==> config.mk <==
export PLATFORM = asap7
export DESIGN_NAME = avl_sdram_master
export DESIGN_NICKNAME = d
export VERILOG_FILES = /design/src/rtl/avl_sdram_pkg.sv /design/src/rtl/avl_sdram_master.sv
export SDC_FILE = /design/constraint.sdc
export NUM_CORES = 1
export LEC_CHECK = 0
export BUFFER_PORTS_ARGS = -buffer_cell BUFx2_ASAP7_75t_R
export CAP_MARGIN = 20
export CORE_ASPECT_RATIO = 0.5
export CORE_MARGIN = 1
export CORE_UTILIZATION = 55
export CORNER = TC
export DETAILED_ROUTE_END_ITERATION = 6
export PLACE_DENSITY_LB_ADDON = 0.12
export SYNTH_ARGS = -nofsm -noshare
export SYNTH_HDL_FRONTEND = slang
export SYNTH_SLANG_ARGS = --single-unit
==> constraint.sdc <==
# times in ps, capacitances in fF
create_clock -name clk -period 456 [get_ports clk]
set_clock_uncertainty 5 [all_clocks]
set_input_delay 45.6 -clock clk [delete_from_list [all_inputs] [get_ports clk]]
set_output_delay 45.6 -clock clk [all_outputs]
set_load 3 [all_outputs]
==> src/rtl/avl_sdram_pkg.sv <==
// Shared types and default sizing for the Avalon SDRAM command master.
package avl_sdram_pkg;

  localparam int AVL_ADDR_W      = 25;
  localparam int AVL_DATA_W      = 16;
  localparam int AVL_TIMEOUT_DEF = 128;

  typedef enum logic [2:0] {
    IDLE    = 3'd0,
    WR_REQ  = 3'd1,
    RD_REQ  = 3'd2,
    RD_WAIT = 3'd3,
    RESP    = 3'd4
  } avl_state_t;

  typedef struct packed {
    logic                  write;
    logic                  err;
    logic [AVL_DATA_W-1:0] rdata;
  } avl_rsp_t;

endpackage

==> src/rtl/avl_sdram_master.sv <==
// Single-outstanding Avalon-MM master: one command in, one bus transaction,
// one response out. Bus waits are bounded by TIMEOUT cycles, after which
// the transaction is abandoned and an error response is returned.
module avl_sdram_master
  import avl_sdram_pkg::*;
#(
  parameter int ADDR_WIDTH = AVL_ADDR_W,
  parameter int DATA_WIDTH = AVL_DATA_W,
  parameter int BE_WIDTH   = DATA_WIDTH / 8,
  parameter int TIMEOUT    = AVL_TIMEOUT_DEF
) (
  input  logic                  clk,
  input  logic                  reset,
  // command stream
  input  logic                  cmd_valid,
  output logic                  cmd_ready,
  input  logic                  cmd_write,
  input  logic [ADDR_WIDTH-1:0] cmd_addr,
  input  logic [DATA_WIDTH-1:0] cmd_wdata,
  input  logic [BE_WIDTH-1:0]   cmd_be,
  // response stream
  output logic                  rsp_valid,
  input  logic                  rsp_ready,
  output logic                  rsp_write,
  output logic [DATA_WIDTH-1:0] rsp_rdata,
  output logic                  rsp_err,
  // Avalon master
  output logic [ADDR_WIDTH-1:0] address,
  output logic [BE_WIDTH-1:0]   byteenable_n,
  output logic                  chipselect,
  output logic                  read_n,
  output logic                  write_n,
  output logic [DATA_WIDTH-1:0] writedata,
  input  logic [DATA_WIDTH-1:0] readdata,
  input  logic                  readdatavalid,
  input  logic                  waitrequest
);

  localparam int CW = $clog2(TIMEOUT + 1);

  avl_state_t            state_q, state_d;
  logic [CW-1:0]         cnt_q, cnt_d;
  logic                  cmd_ready_q, cmd_ready_d;
  logic                  rsp_valid_q, rsp_valid_d;
  logic                  rsp_write_q, rsp_write_d;
  logic [DATA_WIDTH-1:0] rsp_rdata_q, rsp_rdata_d;
  logic                  rsp_err_q, rsp_err_d;
  logic [ADDR_WIDTH-1:0] address_q, address_d;
  logic [DATA_WIDTH-1:0] writedata_q, writedata_d;
  logic [BE_WIDTH-1:0]   be_n_q, be_n_d;
  logic                  cs_q, cs_d;
  logic                  read_n_q, read_n_d;
  logic                  write_n_q, write_n_d;
  logic                  expired;

  // Next-state and next-output logic; every bus/response output is registered.
  always_comb begin
    state_d     = state_q;
    cnt_d       = cnt_q;
    rsp_write_d = rsp_write_q;
    rsp_rdata_d = rsp_rdata_q;
    rsp_err_d   = rsp_err_q;
    address_d   = address_q;
    writedata_d = writedata_q;
    be_n_d      = be_n_q;
    cs_d        = cs_q;
    read_n_d    = read_n_q;
    write_n_d   = write_n_q;
    expired     = 1'b0;

    unique case (state_q)
      IDLE: begin
        if (cmd_valid && cmd_ready_q) begin
          address_d   = cmd_addr;
          writedata_d = cmd_wdata;
          be_n_d      = ~cmd_be;
          cs_d        = 1'b1;
          cnt_d       = '0;
          rsp_write_d = cmd_write;
          if (cmd_write) begin
            write_n_d = 1'b0;
            state_d   = WR_REQ;
          end else begin
            read_n_d = 1'b0;
            state_d  = RD_REQ;
          end
        end
      end

      WR_REQ: begin
        cnt_d = cnt_q + CW'(1);
        if (!waitrequest) begin
          write_n_d   = 1'b1;
          cs_d        = 1'b0;
          rsp_err_d   = 1'b0;
          rsp_rdata_d = '0;
          state_d     = RESP;
        end else if (cnt_d == CW'(TIMEOUT)) begin
          expired = 1'b1;
        end
      end

      RD_REQ: begin
        cnt_d = cnt_q + CW'(1);
        if (!waitrequest && readdatavalid) begin
          // data returned on the same edge the request was taken
          read_n_d    = 1'b1;
          cs_d        = 1'b0;
          rsp_err_d   = 1'b0;
          rsp_rdata_d = readdata;
          state_d     = RESP;
        end else if (cnt_d == CW'(TIMEOUT)) begin
          expired = 1'b1;
        end else if (!waitrequest) begin
          read_n_d = 1'b1;
          state_d  = RD_WAIT;
        end
      end

      RD_WAIT: begin
        cnt_d = cnt_q + CW'(1);
        if (readdatavalid) begin
          cs_d        = 1'b0;
          rsp_err_d   = 1'b0;
          rsp_rdata_d = readdata;
          state_d     = RESP;
        end else if (cnt_d == CW'(TIMEOUT)) begin
          expired = 1'b1;
        end
      end

      RESP: begin
        if (rsp_ready) state_d = IDLE;
      end

      default: state_d = IDLE;
    endcase

    // Abandon the bus: strobes idle, error response with no data.
    if (expired) begin
      read_n_d    = 1'b1;
      write_n_d   = 1'b1;
      cs_d        = 1'b0;
      rsp_err_d   = 1'b1;
      rsp_rdata_d = '0;
      state_d     = RESP;
    end

    cmd_ready_d = (state_d == IDLE);
    rsp_valid_d = (state_d == RESP);
  end

  // State and output registers with synchronous reset.
  always_ff @(posedge clk) begin
    if (reset) begin
      state_q     <= IDLE;
      cnt_q       <= '0;
      cmd_ready_q <= 1'b0;
      rsp_valid_q <= 1'b0;
      rsp_write_q <= 1'b0;
      rsp_rdata_q <= '0;
      rsp_err_q   <= 1'b0;
      address_q   <= '0;
      writedata_q <= '0;
      be_n_q      <= '1;
      cs_q        <= 1'b0;
      read_n_q    <= 1'b1;
      write_n_q   <= 1'b1;
    end else begin
      state_q     <= state_d;
      cnt_q       <= cnt_d;
      cmd_ready_q <= cmd_ready_d;
      rsp_valid_q <= rsp_valid_d;
      rsp_write_q <= rsp_write_d;
      rsp_rdata_q <= rsp_rdata_d;
      rsp_err_q   <= rsp_err_d;
      address_q   <= address_d;
      writedata_q <= writedata_d;
      be_n_q      <= be_n_d;
      cs_q        <= cs_d;
      read_n_q    <= read_n_d;
      write_n_q   <= write_n_d;
    end
  end

  assign cmd_ready    = cmd_ready_q;
  assign rsp_valid    = rsp_valid_q;
  assign rsp_write    = rsp_write_q;
  assign rsp_rdata    = rsp_rdata_q;
  assign rsp_err      = rsp_err_q;
  assign address      = address_q;
  assign writedata    = writedata_q;
  assign byteenable_n = be_n_q;
  assign chipselect   = cs_q;
  assign read_n       = read_n_q;
  assign write_n      = write_n_q;

endmodule
== Yosys cells after proc, flatten, opt, wreduce, memory -nomap -nowiden ==
Index checks and enable logic that the tools add are counted.
Operators by class
  bitwise gates (word level): 1
  multiplexer cells: 37
  div/mod/pow operators: 0
  order comparisons: 0
  reductions and logical operators: 20
  add/sub/neg operators: 1
  shift operators: 0
  multiply operators: 0
  equality and inequality tests: 17
Operator list (number)
  16-bit 2-to-1 mux: 3
  16-bit case mux with 3 select lines: 1
  3-bit 2-to-1 mux: 8
  1-bit 2-to-1 mux: 16
  8-bit case mux with 2 select lines: 1
  3-bit != test (second input constant): 5
  3-bit case mux with 5 select lines: 1
  2-bit != test (second input constant): 6
  4-bit AND reduction: 3
  5-bit AND reduction: 2
  8-bit by 1-bit adder with 8-bit output (second input constant): 1
  8-bit equality test (second input constant): 1
  8-bit 2-to-1 mux: 1
  4-bit nonzero test: 2
  3-bit by 2-bit equality test with 1-bit output (second input constant): 2
  3-bit equality test (second input constant): 2
  3-bit logical NOT: 2
  1-bit case mux with 3 select lines: 2
  2-bit nonzero test: 3
  1-bit case mux with 2 select lines: 2
  1-bit case mux with 4 select lines: 1
  2-bit AND reduction: 2
  3-bit by 1-bit equality test with 1-bit output (second input constant): 1
  3-bit nonzero test: 1
  other kinds (6): 7
Word-level totals
  memory bits (writable): 0
  memories kept: 0
  bits in read-only memories: 0
  output and inout bits: 66
  register bits after elaboration: 77
  logic and storage cells: 89
  bits in latches: 0

== Depth between registers and ports, before layout ==
Gate-level depths: netlist of run 1.
  depth after elaboration: 7
  mapped depth: 7
  depth with buffers taken out: 5

== Worst setup path before layout of run 1 ==
Ideal clock, no wire load.
  path kind: register -> register
  from: register state_q[1]
  to: register rsp_rdata_q[8] (netlist: rsp_rdata[8])
  data arrival time: 238.5 ps
  path buffers: 1
  slack: 193.2 ps
  period minus slack after synthesis: 262.8 ps
  cell stages (with the launch flop): 7
  cell sequence: DFFHQNx1 INVx1 AND2x2 AOI21x1 BUFx2 AND4x1 OA21x2
On the way
  word-level cells in the longest chain between the ends: 3
Ends and longest elaborated chain
  start: declaration: line avl_sdram_master.sv:41  | avl_state_t state_q, state_d;
  start signal: assignment: line avl_sdram_master.sv:170  | state_q <= state_d;
  3-bit by 2-bit equality test with 1-bit output / 3-bit by 1-bit equality test with 1-bit output (equally long branches): line avl_sdram_master.sv:71  | unique case (state_q)
  2-bit != test (no source line), or another cell as far along
  4-bit AND reduction (no source line) / 2-bit OR reduction (equally long branches)
  end signal: assignment: line avl_sdram_master.sv:175  | rsp_rdata_q <= rsp_rdata_d;
  end: declaration: line avl_sdram_master.sv:46  | logic [DATA_WIDTH-1:0] rsp_rdata_q, rsp_rdata_d;
Several ways; a longest one is shown, not always the timed one.
A chain may end at the register's enable or synchronous reset.

== Worst setup path after layout of run 1 ==
  from: register state_q[2]
  to: register rsp_rdata_q[4] (netlist: rsp_rdata[4])
The elaborated chain is that of the path after synthesis.

==> results of run 1 <==
-- logic make-up after synthesis --
| logic type | Yosys count | synth area share [%] |
|---|---|---|
| simple gates | 111 | 20.3 |
| buf+inv | 102 | 11.7 |
| xor+xnor | 5 | 1.58 |
| flops | 76 | 43.7 |
| compound gates | 101 | 22.8 |
-- Yosys cell counts (all sizes together) --
cell	instances
AO21	8
OA211	43
OR3	7
AND3	5
OAI21	2
INV	75
OR5	4
BUF	27
AND2	11
OR2	44
AOI21	4
OR4	3
AO31	1
AO32	1
DFFHQN	76
OA31	2
XNOR2	4
AND5	2
NOR2	5
NAND2	11
AND4	18
XOR2	1
AOI211	3
NOR3	1
OA21	36
AOI22	1
-- worst reg2reg max path: stages, from the launching register on --
cell and delay (ps):
DFFHQNx1 99, AND2x2 48, AO21x2 53, AOI21x1 80, OA21x2 41
-- registers in the layout, summed over array words and instances (netlist names), 2 cells and up --
signal        flops
address          25
state_q           3
rsp_rdata        16
cnt_q             8
writedata        16
byteenable_n      2
-- metal layers --
layer | vias to the layer above | wire length [um] | track usage, %
M1 | 1553 | - | -
M2 | 2021 | 417 | 21.3
M3 | 240 | 439 | 16.3
M4 | 77 | 113 | 4.62
M5 | 0 | 55 | 3.68
M6 | 0 | 0 | 0
M7 | - | 0 | 0
-- worst max path at each step --
stage / from / cells after the start / end / slack [ps]
6_report: state_q[2]$_SDFF_PP0_ / 4 / rsp_rdata[4]$_SDFFE_PP0P_ / 118
5_1_grt: state_q[2]$_SDFF_PP0_ / 4 / rsp_rdata[4]$_SDFFE_PP0P_ / 109
4_1_cts: state_q[2]$_SDFF_PP0_ / 4 / rsp_rdata[4]$_SDFFE_PP0P_ / 121
3_5_place_dp: state_q[2]$_SDFF_PP0_ / 4 / rsp_rdata[12]$_SDFFE_PP0P_ / 120
3_3_place_gp: state_q[2]$_SDFF_PP0_ / 4 / rsp_rdata[12]$_SDFFE_PP0P_ / 124
2_1_floorplan: state_q[1]$_SDFF_PP0_ / 6 / rsp_rdata[8]$_SDFFE_PP0P_ / 193
-- report_power, final --
part / internal (mW) / switching (mW)
sequential: 0.227 / 0.00805
clock: 0.0761 / 0.0675
combinational: 0.0584 / 0.0665
-- layout make-up --
| class | instances | area [um2] | share of cell area, % |
|---|---|---|---|
| clock inverter | 2 | 0.146 | 0.237 |
| timing repair buffer | 137 | 10.1 | 16.4 |
| sequential | 76 | 22.2 | 36.0 |
| multi-input combinational | 217 | 22.7 | 36.8 |
| tap | 48 | 1.40 | 2.27 |
| inverter | 75 | 3.34 | 5.42 |
| clock buffer | 13 | 1.79 | 2.91 |
-- through the flow --
step	cells	power, mW	setup WS (ps)	area [um2]	utilization (%)
after floorplan	395	0.339	193	50.8	-
after global placement	553	0.368	124	59.7	67.9
after detailed placement	553	0.369	120	59.7	67.9
after CTS	568	0.506	121	61.6	70.1
after global routing	568	0.517	109	61.6	70.1
final	568	0.504	118	61.6	70.1
==> flow_summary_export.csv, run 1 <==
group,metric,value,unit
pwr,p_leak,61.9,nW
sta,rsz0062_at_grt,"no",
critical_path,cp_max_fo,22,
layout,fillers,494,
drt,vias_per_cell,6.85,
layout,syn_to_final_growth,21.3,%
layout,diodes,0,
drt,detail-route-antenna-nets,0,
critical_path,r2r_start,"state_q[2]$_SDFF_PP0_",
min_path,hp-class,"in -> reg",
layout,final_common_cell,"BUFx2",
layout,nets,582,
floorplan,die_w,15.6,um
critical_path,r2r_cells,4,
sta,fin_setup_tns,0,ps
critical_path,r2r_end,"rsp_rdata[4]$_SDFFE_PP0P_",
critical_path,cpMaxStageDelayCell,"DFFHQNx1",
drt,drc,0,
grt,grt_use_total,9.32,%
floorplan,die-area,137,um2
sta,final.period_utilization,74.1,%
logic_synthesis,synth.distinct_cells,32,
critical_path,cp_top_family,"compound AO/OA/AOI/OAI gates",
cts,cts_inserted_buffers,9,
critical_path,startpoint_type,"flip-flop",
cts,clock_latency,63,ps
cts,post_cts_resized,0,
cts,htreeDepth,3,
floorplan,rows,24,
sta,hold-worst-slack,4.17,ps
floorplan,die_h,8.79,um
pwr,p_per_area,8180,mW/mm2
critical_path,cp_num_buf_inv,0,
cts,cts_setup_buffers,0,
logic_synthesis,syn-num-nets,461,
outcome,status,"finished clean",
logic_synthesis,synth_area_per_cell,0.129,um2
sta,max_freq,2.96,GHz
placed_design,hpwl,750,um
logic_synthesis,netlist_area,50.8,um2
drt,drt_iter0_markers,97,
floorplan,core-area,87.8,um2
layout,drive_above_1_share,57.5,%
flow_run,drv_cap,0,
sta,finalSetupViolCount,0,
grt,grt_start_max_net_pins,46,
critical_path,cp.required,501,ps
logic_synthesis,synth_seq_area_share,43.7,%
grt,overflow,0,
drt,wl_per_cell,1.80,um
drt,finalWirelength,1030,um
critical_path,crit_type,"reg -> reg",
logic_synthesis,yosys.area.top_type,"DFFHQNx1",
min_path,min_from,"cmd_be[1]",
drt,vias,3891,
grt,grt_pass1_vias,3659,
critical_path,endpoint_kind,"flip-flop",
logic_synthesis,yosysTopAreaCellShare,43.7,%
logic_synthesis,synth_seq_cells,76,
logic_synthesis,ys_top_cells_by_area,"DFFHQNx1 (44%), OA211x2 (9.9%), OR2x2 (7.6%)",
min_path,hold_end,"byteenable_n[1]$_SDFFE_PP1P_",
critical_path,r2r_setup_slack,118,ps
sta,final.min_clock_period,338,ps
sta,hold_viol_final,0,
floorplan,ioPinCount,132,
cts,root_buffer,"BUFx4",
cts,clk_path_buf_depth,2,
placed_design,io_buffer_count,131,
cts,cts_tree,"built",
floorplan,initial_core_util,57.8,%
critical_path,crit_chain,"AND2x2 -> AO21x2 -> AOI21x1 -> OA21x2",
layout,layout_common_cells,"BUFx2 (131), DFFHQNx1 (76), INVx1 (72)",
logic_synthesis,yosysWarnings,1,
sta,slew_viol_final,0,
logic_synthesis,synth_cells,395,
cts,cts.clk_slew.worst_paths,23,ps
grt,grt_pass1_wl,1660,um
cts,cts.sinks,76,
critical_path,crit_arrival,383,ps
pwr,ir_worst_vdd,0.00241,V
cts,postCtsHoldBufs,0,
sta,slew-limit-headroom,57.9,%
critical_path,cpPeakStageDelay,99,ps
min_path,hold_depth,3,
sta,worst_pin_slew,135,ps
drt,dr.pass1.iters,3,
placed_design,finalWeightedCongestion,0.540,
Note: power is estimated with default switching activity, not from simulation.
==> run 2, diff against run 1 <==
CORE_UTILIZATION = 47   (was 55)
clock period = 310 ps   (was 456 ps; I/O delays follow)
==> run 2 against run 1 <==
Wire length rose by 6.0%; via count rose by 0.87%; die area rose by 14%; design area rose by 4.0%; flip-flop and latch count did not move; fmax rose by 14%; hold slack got worse by 1.1 ps; sequential power rose by 47%; first-iteration DRC count fell by 19%; cell count rose by 5.6%; combinational power rose by 55%; largest cell class unchanged.
==> flow_summary_export.csv, run 2 (synthesized netlist as in run 1, its figures left out) <==
group,metric,value,unit
sta,slew-limit-headroom,65.2,%
layout,fin_util,62.4,%
grt,overflow,0,
critical_path,cp-endpoint,"address[5]$_SDFFE_PP0P_",
floorplan,rows,26,
floorplan,ioPinCount,132,
critical_path,cp.required,363,ps
drt,finalWirelength,1090,um
layout,multi_input_area,22.7,um2
floorplan,initial_core_util,49.4,%
critical_path,startpoint_type,"flip-flop",
cts,clock_latency,65,ps
flow_run,drv_cap,0,
drt,dr.pass1.iters,3,
pwr,p_leak,65.0,nW
drt,wl_per_cell,1.81,um
grt,grt_start_max_net_pins,46,
grt,grt_pass1_vias,3687,
layout,syn_to_final_growth,26.2,%
drt,wl_m3,467,um
pwr,power.total,0.765,mW
layout,layout_common_cells,"BUFx2 (152), DFFHQNx1 (76), INVx1 (72)",
layout,fin_cells,600,
layout,largest_reg_flops,25,
floorplan,die_w,16.7,um
layout,fillers,590,
grt,grt_pass1_wl,1760,um
min_path,hp-class,"in -> reg",
sta,hold_viol_final,0,
sta,max_freq,3.38,GHz
drt,drt_iter0_markers,79,
sta,slew_viol_final,0,
sta,rsz0062_at_grt,"no",
critical_path,r2r_cells,5,
grt,grt_use_total,8.68,%
cts,clk_path_buf_depth,2,
floorplan,core-area,103,um2
floorplan,die-area,156,um2
critical_path,r2r_start,"state_q[2]$_SDFF_PP0_",
drt,highest_layer,"M5",
cts,cts_tree,"built",
layout,drive_above_1_share,59.7,%
drt,wl_m4,107,um
placed_design,dp_slack,25.4,ps
critical_path,cp_max_fo,45,
cts,cts.clk_slew.worst_paths,26,ps
placed_design,hpwl,773,um
outcome,status,"finished clean",
sta,final.period_utilization,95.4,%
pwr,p_per_area,11900,mW/mm2
drt,wl_m2,453,um
drt,drc,0,
sta,hold-worst-slack,3.04,ps
critical_path,r2r_setup_slack,14,ps
sta,finalSetupViolCount,0,
cts,root_buffer,"BUFx4",
cts,htreeDepth,3,
critical_path,crit_arrival,349,ps
drt,vias_per_cell,6.54,
critical_path,endpoint_kind,"flip-flop",
critical_path,cp-startpoint,"state_q[2]$_SDFF_PP0_",
drt,vias,3925,
drt,detail-route-antenna-nets,0,
cts,cts_inserted_buffers,9,
sta,final.min_clock_period,296,ps
layout,nets,609,
placed_design,finalWeightedCongestion,0.537,
placed_design,placed_cells,563,
layout,final_common_cell,"BUFx2",
critical_path,r2r_end,"address[5]$_SDFFE_PP0P_",
placed_design,io_buffer_count,131,
layout,diodes,0,
cts,cts.sinks,76,
pwr,ir_worst_vdd,0.00413,V
placed_design,placed_cell_area,60.4,um2
floorplan,die_h,9.35,um
sta,fin_setup_tns,0,ps
layout,seqCellArea,22.2,um2
layout,fin_area,64.1,um2
sta,worst_pin_slew,111,ps
critical_path,crit_type,"reg -> reg",
cts,cts_setup_buffers,0,
sta,setup_ws,14.3,ps
[run 2: cell types whose count changed in the layout (fill, tap and decap cells not counted), sizes merged]
| cell | before | now |
|---|---|---|
| INV | 77 | 78 |
| BUF | 150 | 177 |
[run 2: layout make-up]
type / instances / area share (%)
multi-input cells: 217 / 35.4
flip-flops and latches: 76 / 34.6
repair buffers: 164 / 19.1
inverters: 75 / 5.21
clock buffers: 13 / 2.93
well taps: 52 / 2.37
clock inverters: 3 / 0.409
[run 2: where the power goes]
group | internal, mW | switching [mW] | total [mW]
registers | 0.334 | 0.0107 | 0.345
clock network | 0.122 | 0.105 | 0.227
logic | 0.0920 | 0.102 | 0.194
total | 0.548 | 0.218 | 0.765
[run 2: worst min-delay path by stage]
| stage | cells after the start | start | endpoint | slack [ps] |
|---|---|---|---|---|
| 2_1_floorplan | 2 | cmd_be[0] | byteenable_n[0]$_SDFFE_PP1P_ | 41 |
| 3_3_place_gp | 1 | rsp_write$_SDFFE_PP0P_ | rsp_write$_SDFFE_PP0P_ | 54 |
| 3_5_place_dp | 1 | rsp_write$_SDFFE_PP0P_ | rsp_write$_SDFFE_PP0P_ | 54 |
| 4_1_cts | 4 | rsp_ready | state_q[2]$_SDFF_PP0_ | 3 |
| 5_1_grt | 4 | rsp_ready | state_q[2]$_SDFF_PP0_ | 2 |
| 6_report | 4 | rsp_ready | state_q[2]$_SDFF_PP0_ | 3 |
[run 2: what timing repair did]
action	CTS	global route
hold buffers	21	0
endpoints found under the setup margin	0	0
gates resized for setup	0	0
hold endpoints to repair	23	0
[run 2: metal layers]
metal	GRT usage [%]	up-vias
M1	-	1608
M6	0	0
M7	0	-
M3	15.4	240
M2	19.9	1996
M5	3.07	0
M4	4.25	81
[run 2: worst max-delay path, stage by stage (launching register included)]
cell      delay (ps)
DFFHQNx1          94
INVx3             31
OR4x1             45
BUFx6f            34
OR2x2             34
OA211x2           35
==> run 3, diff against run 2 <==
ABC_CLOCK_PERIOD_IN_PS = 380   (was default)
CORE_UTILIZATION = 55   (was 47)
clock period = 380 ps   (was 310 ps; I/O delays follow)
==> run 3 against run 2 <==
Global-route usage grew 0.75 points; flip-flop and latch count stayed put; die area fell by 12%; core utilization grew 8.2 points; count of clock-buffer cells in the layout shrank 1; via count decreased by 1.8%; sequential share of layout area up 1.2 points; worst setup slack improved by 28 ps; design area is 3.3% lower; largest cell class unchanged; largest power group unchanged.
==> flow_summary_export.csv, run 3 (synthesized netlist as in run 1, its figures left out) <==
group,metric,value,unit
placed_design,finalWeightedCongestion,0.531,
critical_path,cp_top_family,"flip-flops",
drt,wl_per_cell,1.81,um
critical_path,crit_type,"reg -> reg",
flow_run,drv_cap,0,
sta,fin_setup_tns,0,ps
layout,final_common_cell,"BUFx2",
floorplan,rows,24,
pwr,ir_worst_vdd,0.00310,V
cts,clock_latency,63,ps
critical_path,r2r_end,"address[19]$_SDFFE_PP0P_",
drt,detail-route-antenna-nets,0,
sta,slew_viol_final,0,
cts,clk_path_buf_depth,2,
placed_design,placed_cell_area,59.8,um2
min_path,hp-class,"in -> reg",
cts,cts_setup_buffers,0,
cts,post_cts_resized,0,
grt,overflow,0,
min_path,hold_end,"rsp_rdata[10]$_SDFFE_PP0P_",
floorplan,die_w,15.6,um
pwr,p_leak,62.4,nW
grt,grt_use_total,9.42,%
critical_path,cp_num_buf_inv,2,
cts,cts.sinks,76,
cts,root_buffer,"BUFx4",
cts,cts.clk_slew.worst_paths,25,ps
sta,setup_ws,42.0,ps
drt,drt_iter0_markers,72,
cts,cts_tree,"built",
sta,finalSetupViolCount,0,
sta,rsz0062_at_grt,"no",
min_path,min_from,"readdata[10]",
placed_design,hpwl,753,um
grt,grt_pass1_wl,1660,um
floorplan,ioPinCount,132,
floorplan,die-area,137,um2
placed_design,dp_slack,40.7,ps
pwr,power.total,0.607,mW
grt,grt_start_max_net_pins,46,
floorplan,core-area,87.8,um2
floorplan,initial_core_util,57.8,%
critical_path,r2r_cells,5,
layout,nets,586,
drt,dr.pass1.iters,4,
layout,fin_util,70.6,%
critical_path,cp_max_fo,45,
outcome,status,"finished clean",
pwr,p_per_area,9790,mW/mm2
layout,layout_common_cells,"BUFx2 (135), DFFHQNx1 (76), INVx1 (72)",
drt,drc,0,
critical_path,cpMaxStageDelayCell,"DFFHQNx1",
cts,cts_inserted_buffers,9,
critical_path,r2r_setup_slack,42,ps
layout,drive_above_1_share,57.9,%
min_path,hold_depth,3,
critical_path,startpoint_type,"flip-flop",
layout,fin_area,62.0,um2
critical_path,crit_chain,"INVx3 -> OR4x1 -> BUFx3 -> OR2x2 -> OA211x2",
critical_path,cp.required,433,ps
sta,worst_pin_slew,131,ps
cts,htreeDepth,3,
sta,max_freq,2.96,GHz
drt,vias_per_cell,6.72,
critical_path,crit_arrival,391,ps
sta,slew-limit-headroom,59.1,%
critical_path,r2r_start,"state_q[2]$_SDFF_PP0_",
layout,syn_to_final_growth,22.1,%
critical_path,endpoint_kind,"flip-flop",
sta,hold_viol_final,0,
grt,grt_pass1_vias,3580,
layout,diodes,0,
drt,finalWirelength,1040,um
drt,vias,3853,
layout,largest_reg_flops,25,
floorplan,die_h,8.79,um
critical_path,cpPeakStageDelay,105,ps
sta,final.min_clock_period,338,ps
placed_design,io_buffer_count,131,
cts,postCtsHoldBufs,3,
sta,final.period_utilization,88.9,%
-- run 3: metrics by stage --
stage,hold WS (ps),cells
floorplan,48.1,395
global placement,54.2,554
detailed placement,54.5,554
CTS,4.05,573
global route,1.84,573
finish,5.25,573
-- run 3: area by class of cell --
type | instances | area [um2]
fillers | 502 | 25.8
multi-input cells | 217 | 22.7
flip-flops and latches | 76 | 22.2
repair buffers | 141 | 10.4
inverters | 75 | 3.34
clock buffers | 12 | 1.63
well taps | 48 | 1.40
clock inverters | 4 | 0.335
-- run 3: worst register-to-register path, stage by stage (launching register included) --
cell and delay [ps]:
DFFHQNx1 105, INVx3 35, OR4x1 44, BUFx3 41, OR2x2 68, OA211x2 36
-- run 3: how the worst max path moves through the flow --
| stage | start | endpoint | slack [ps] | cells after the start |
|---|---|---|---|---|
| 2_1_floorplan | state_q[1]$_SDFF_PP0_ | rsp_rdata[8]$_SDFFE_PP0P_ | 117 | 6 |
| 3_3_place_gp | state_q[2]$_SDFF_PP0_ | rsp_rdata[1]$_SDFFE_PP0P_ | 44 | 4 |
| 3_5_place_dp | state_q[2]$_SDFF_PP0_ | rsp_rdata[12]$_SDFFE_PP0P_ | 41 | 4 |
| 4_1_cts | state_q[2]$_SDFF_PP0_ | rsp_rdata[11]$_SDFFE_PP0P_ | 42 | 4 |
| 5_1_grt | state_q[2]$_SDFF_PP0_ | rsp_rdata[6]$_SDFFE_PP0P_ | 27 | 4 |
| 6_report | state_q[2]$_SDFF_PP0_ | address[19]$_SDFFE_PP0P_ | 42 | 5 |
-- run 3: where the power goes --
part | switching (mW) | internal (mW) | total (mW)
clock network | 0.0857 | 0.0873 | 0.173
registers | 0.00975 | 0.273 | 0.282
logic | 0.0803 | 0.0710 | 0.151
total | 0.176 | 0.431 | 0.607
-- run 3: metal layers --
layer | wire length [um] | vias to the layer above | part of all wire [%] | GRT usage [%]
M4 | 143 | 76 | 14 | 5.23
M3 | 437 | 266 | 42 | 16.3
M6 | 0 | 0 | 0 | 0
M1 | - | 1562 | - | -
M5 | 61 | 0 | 5.9 | 3.90
M7 | 0 | - | 0 | 0
M2 | 396 | 1949 | 38 | 21.1
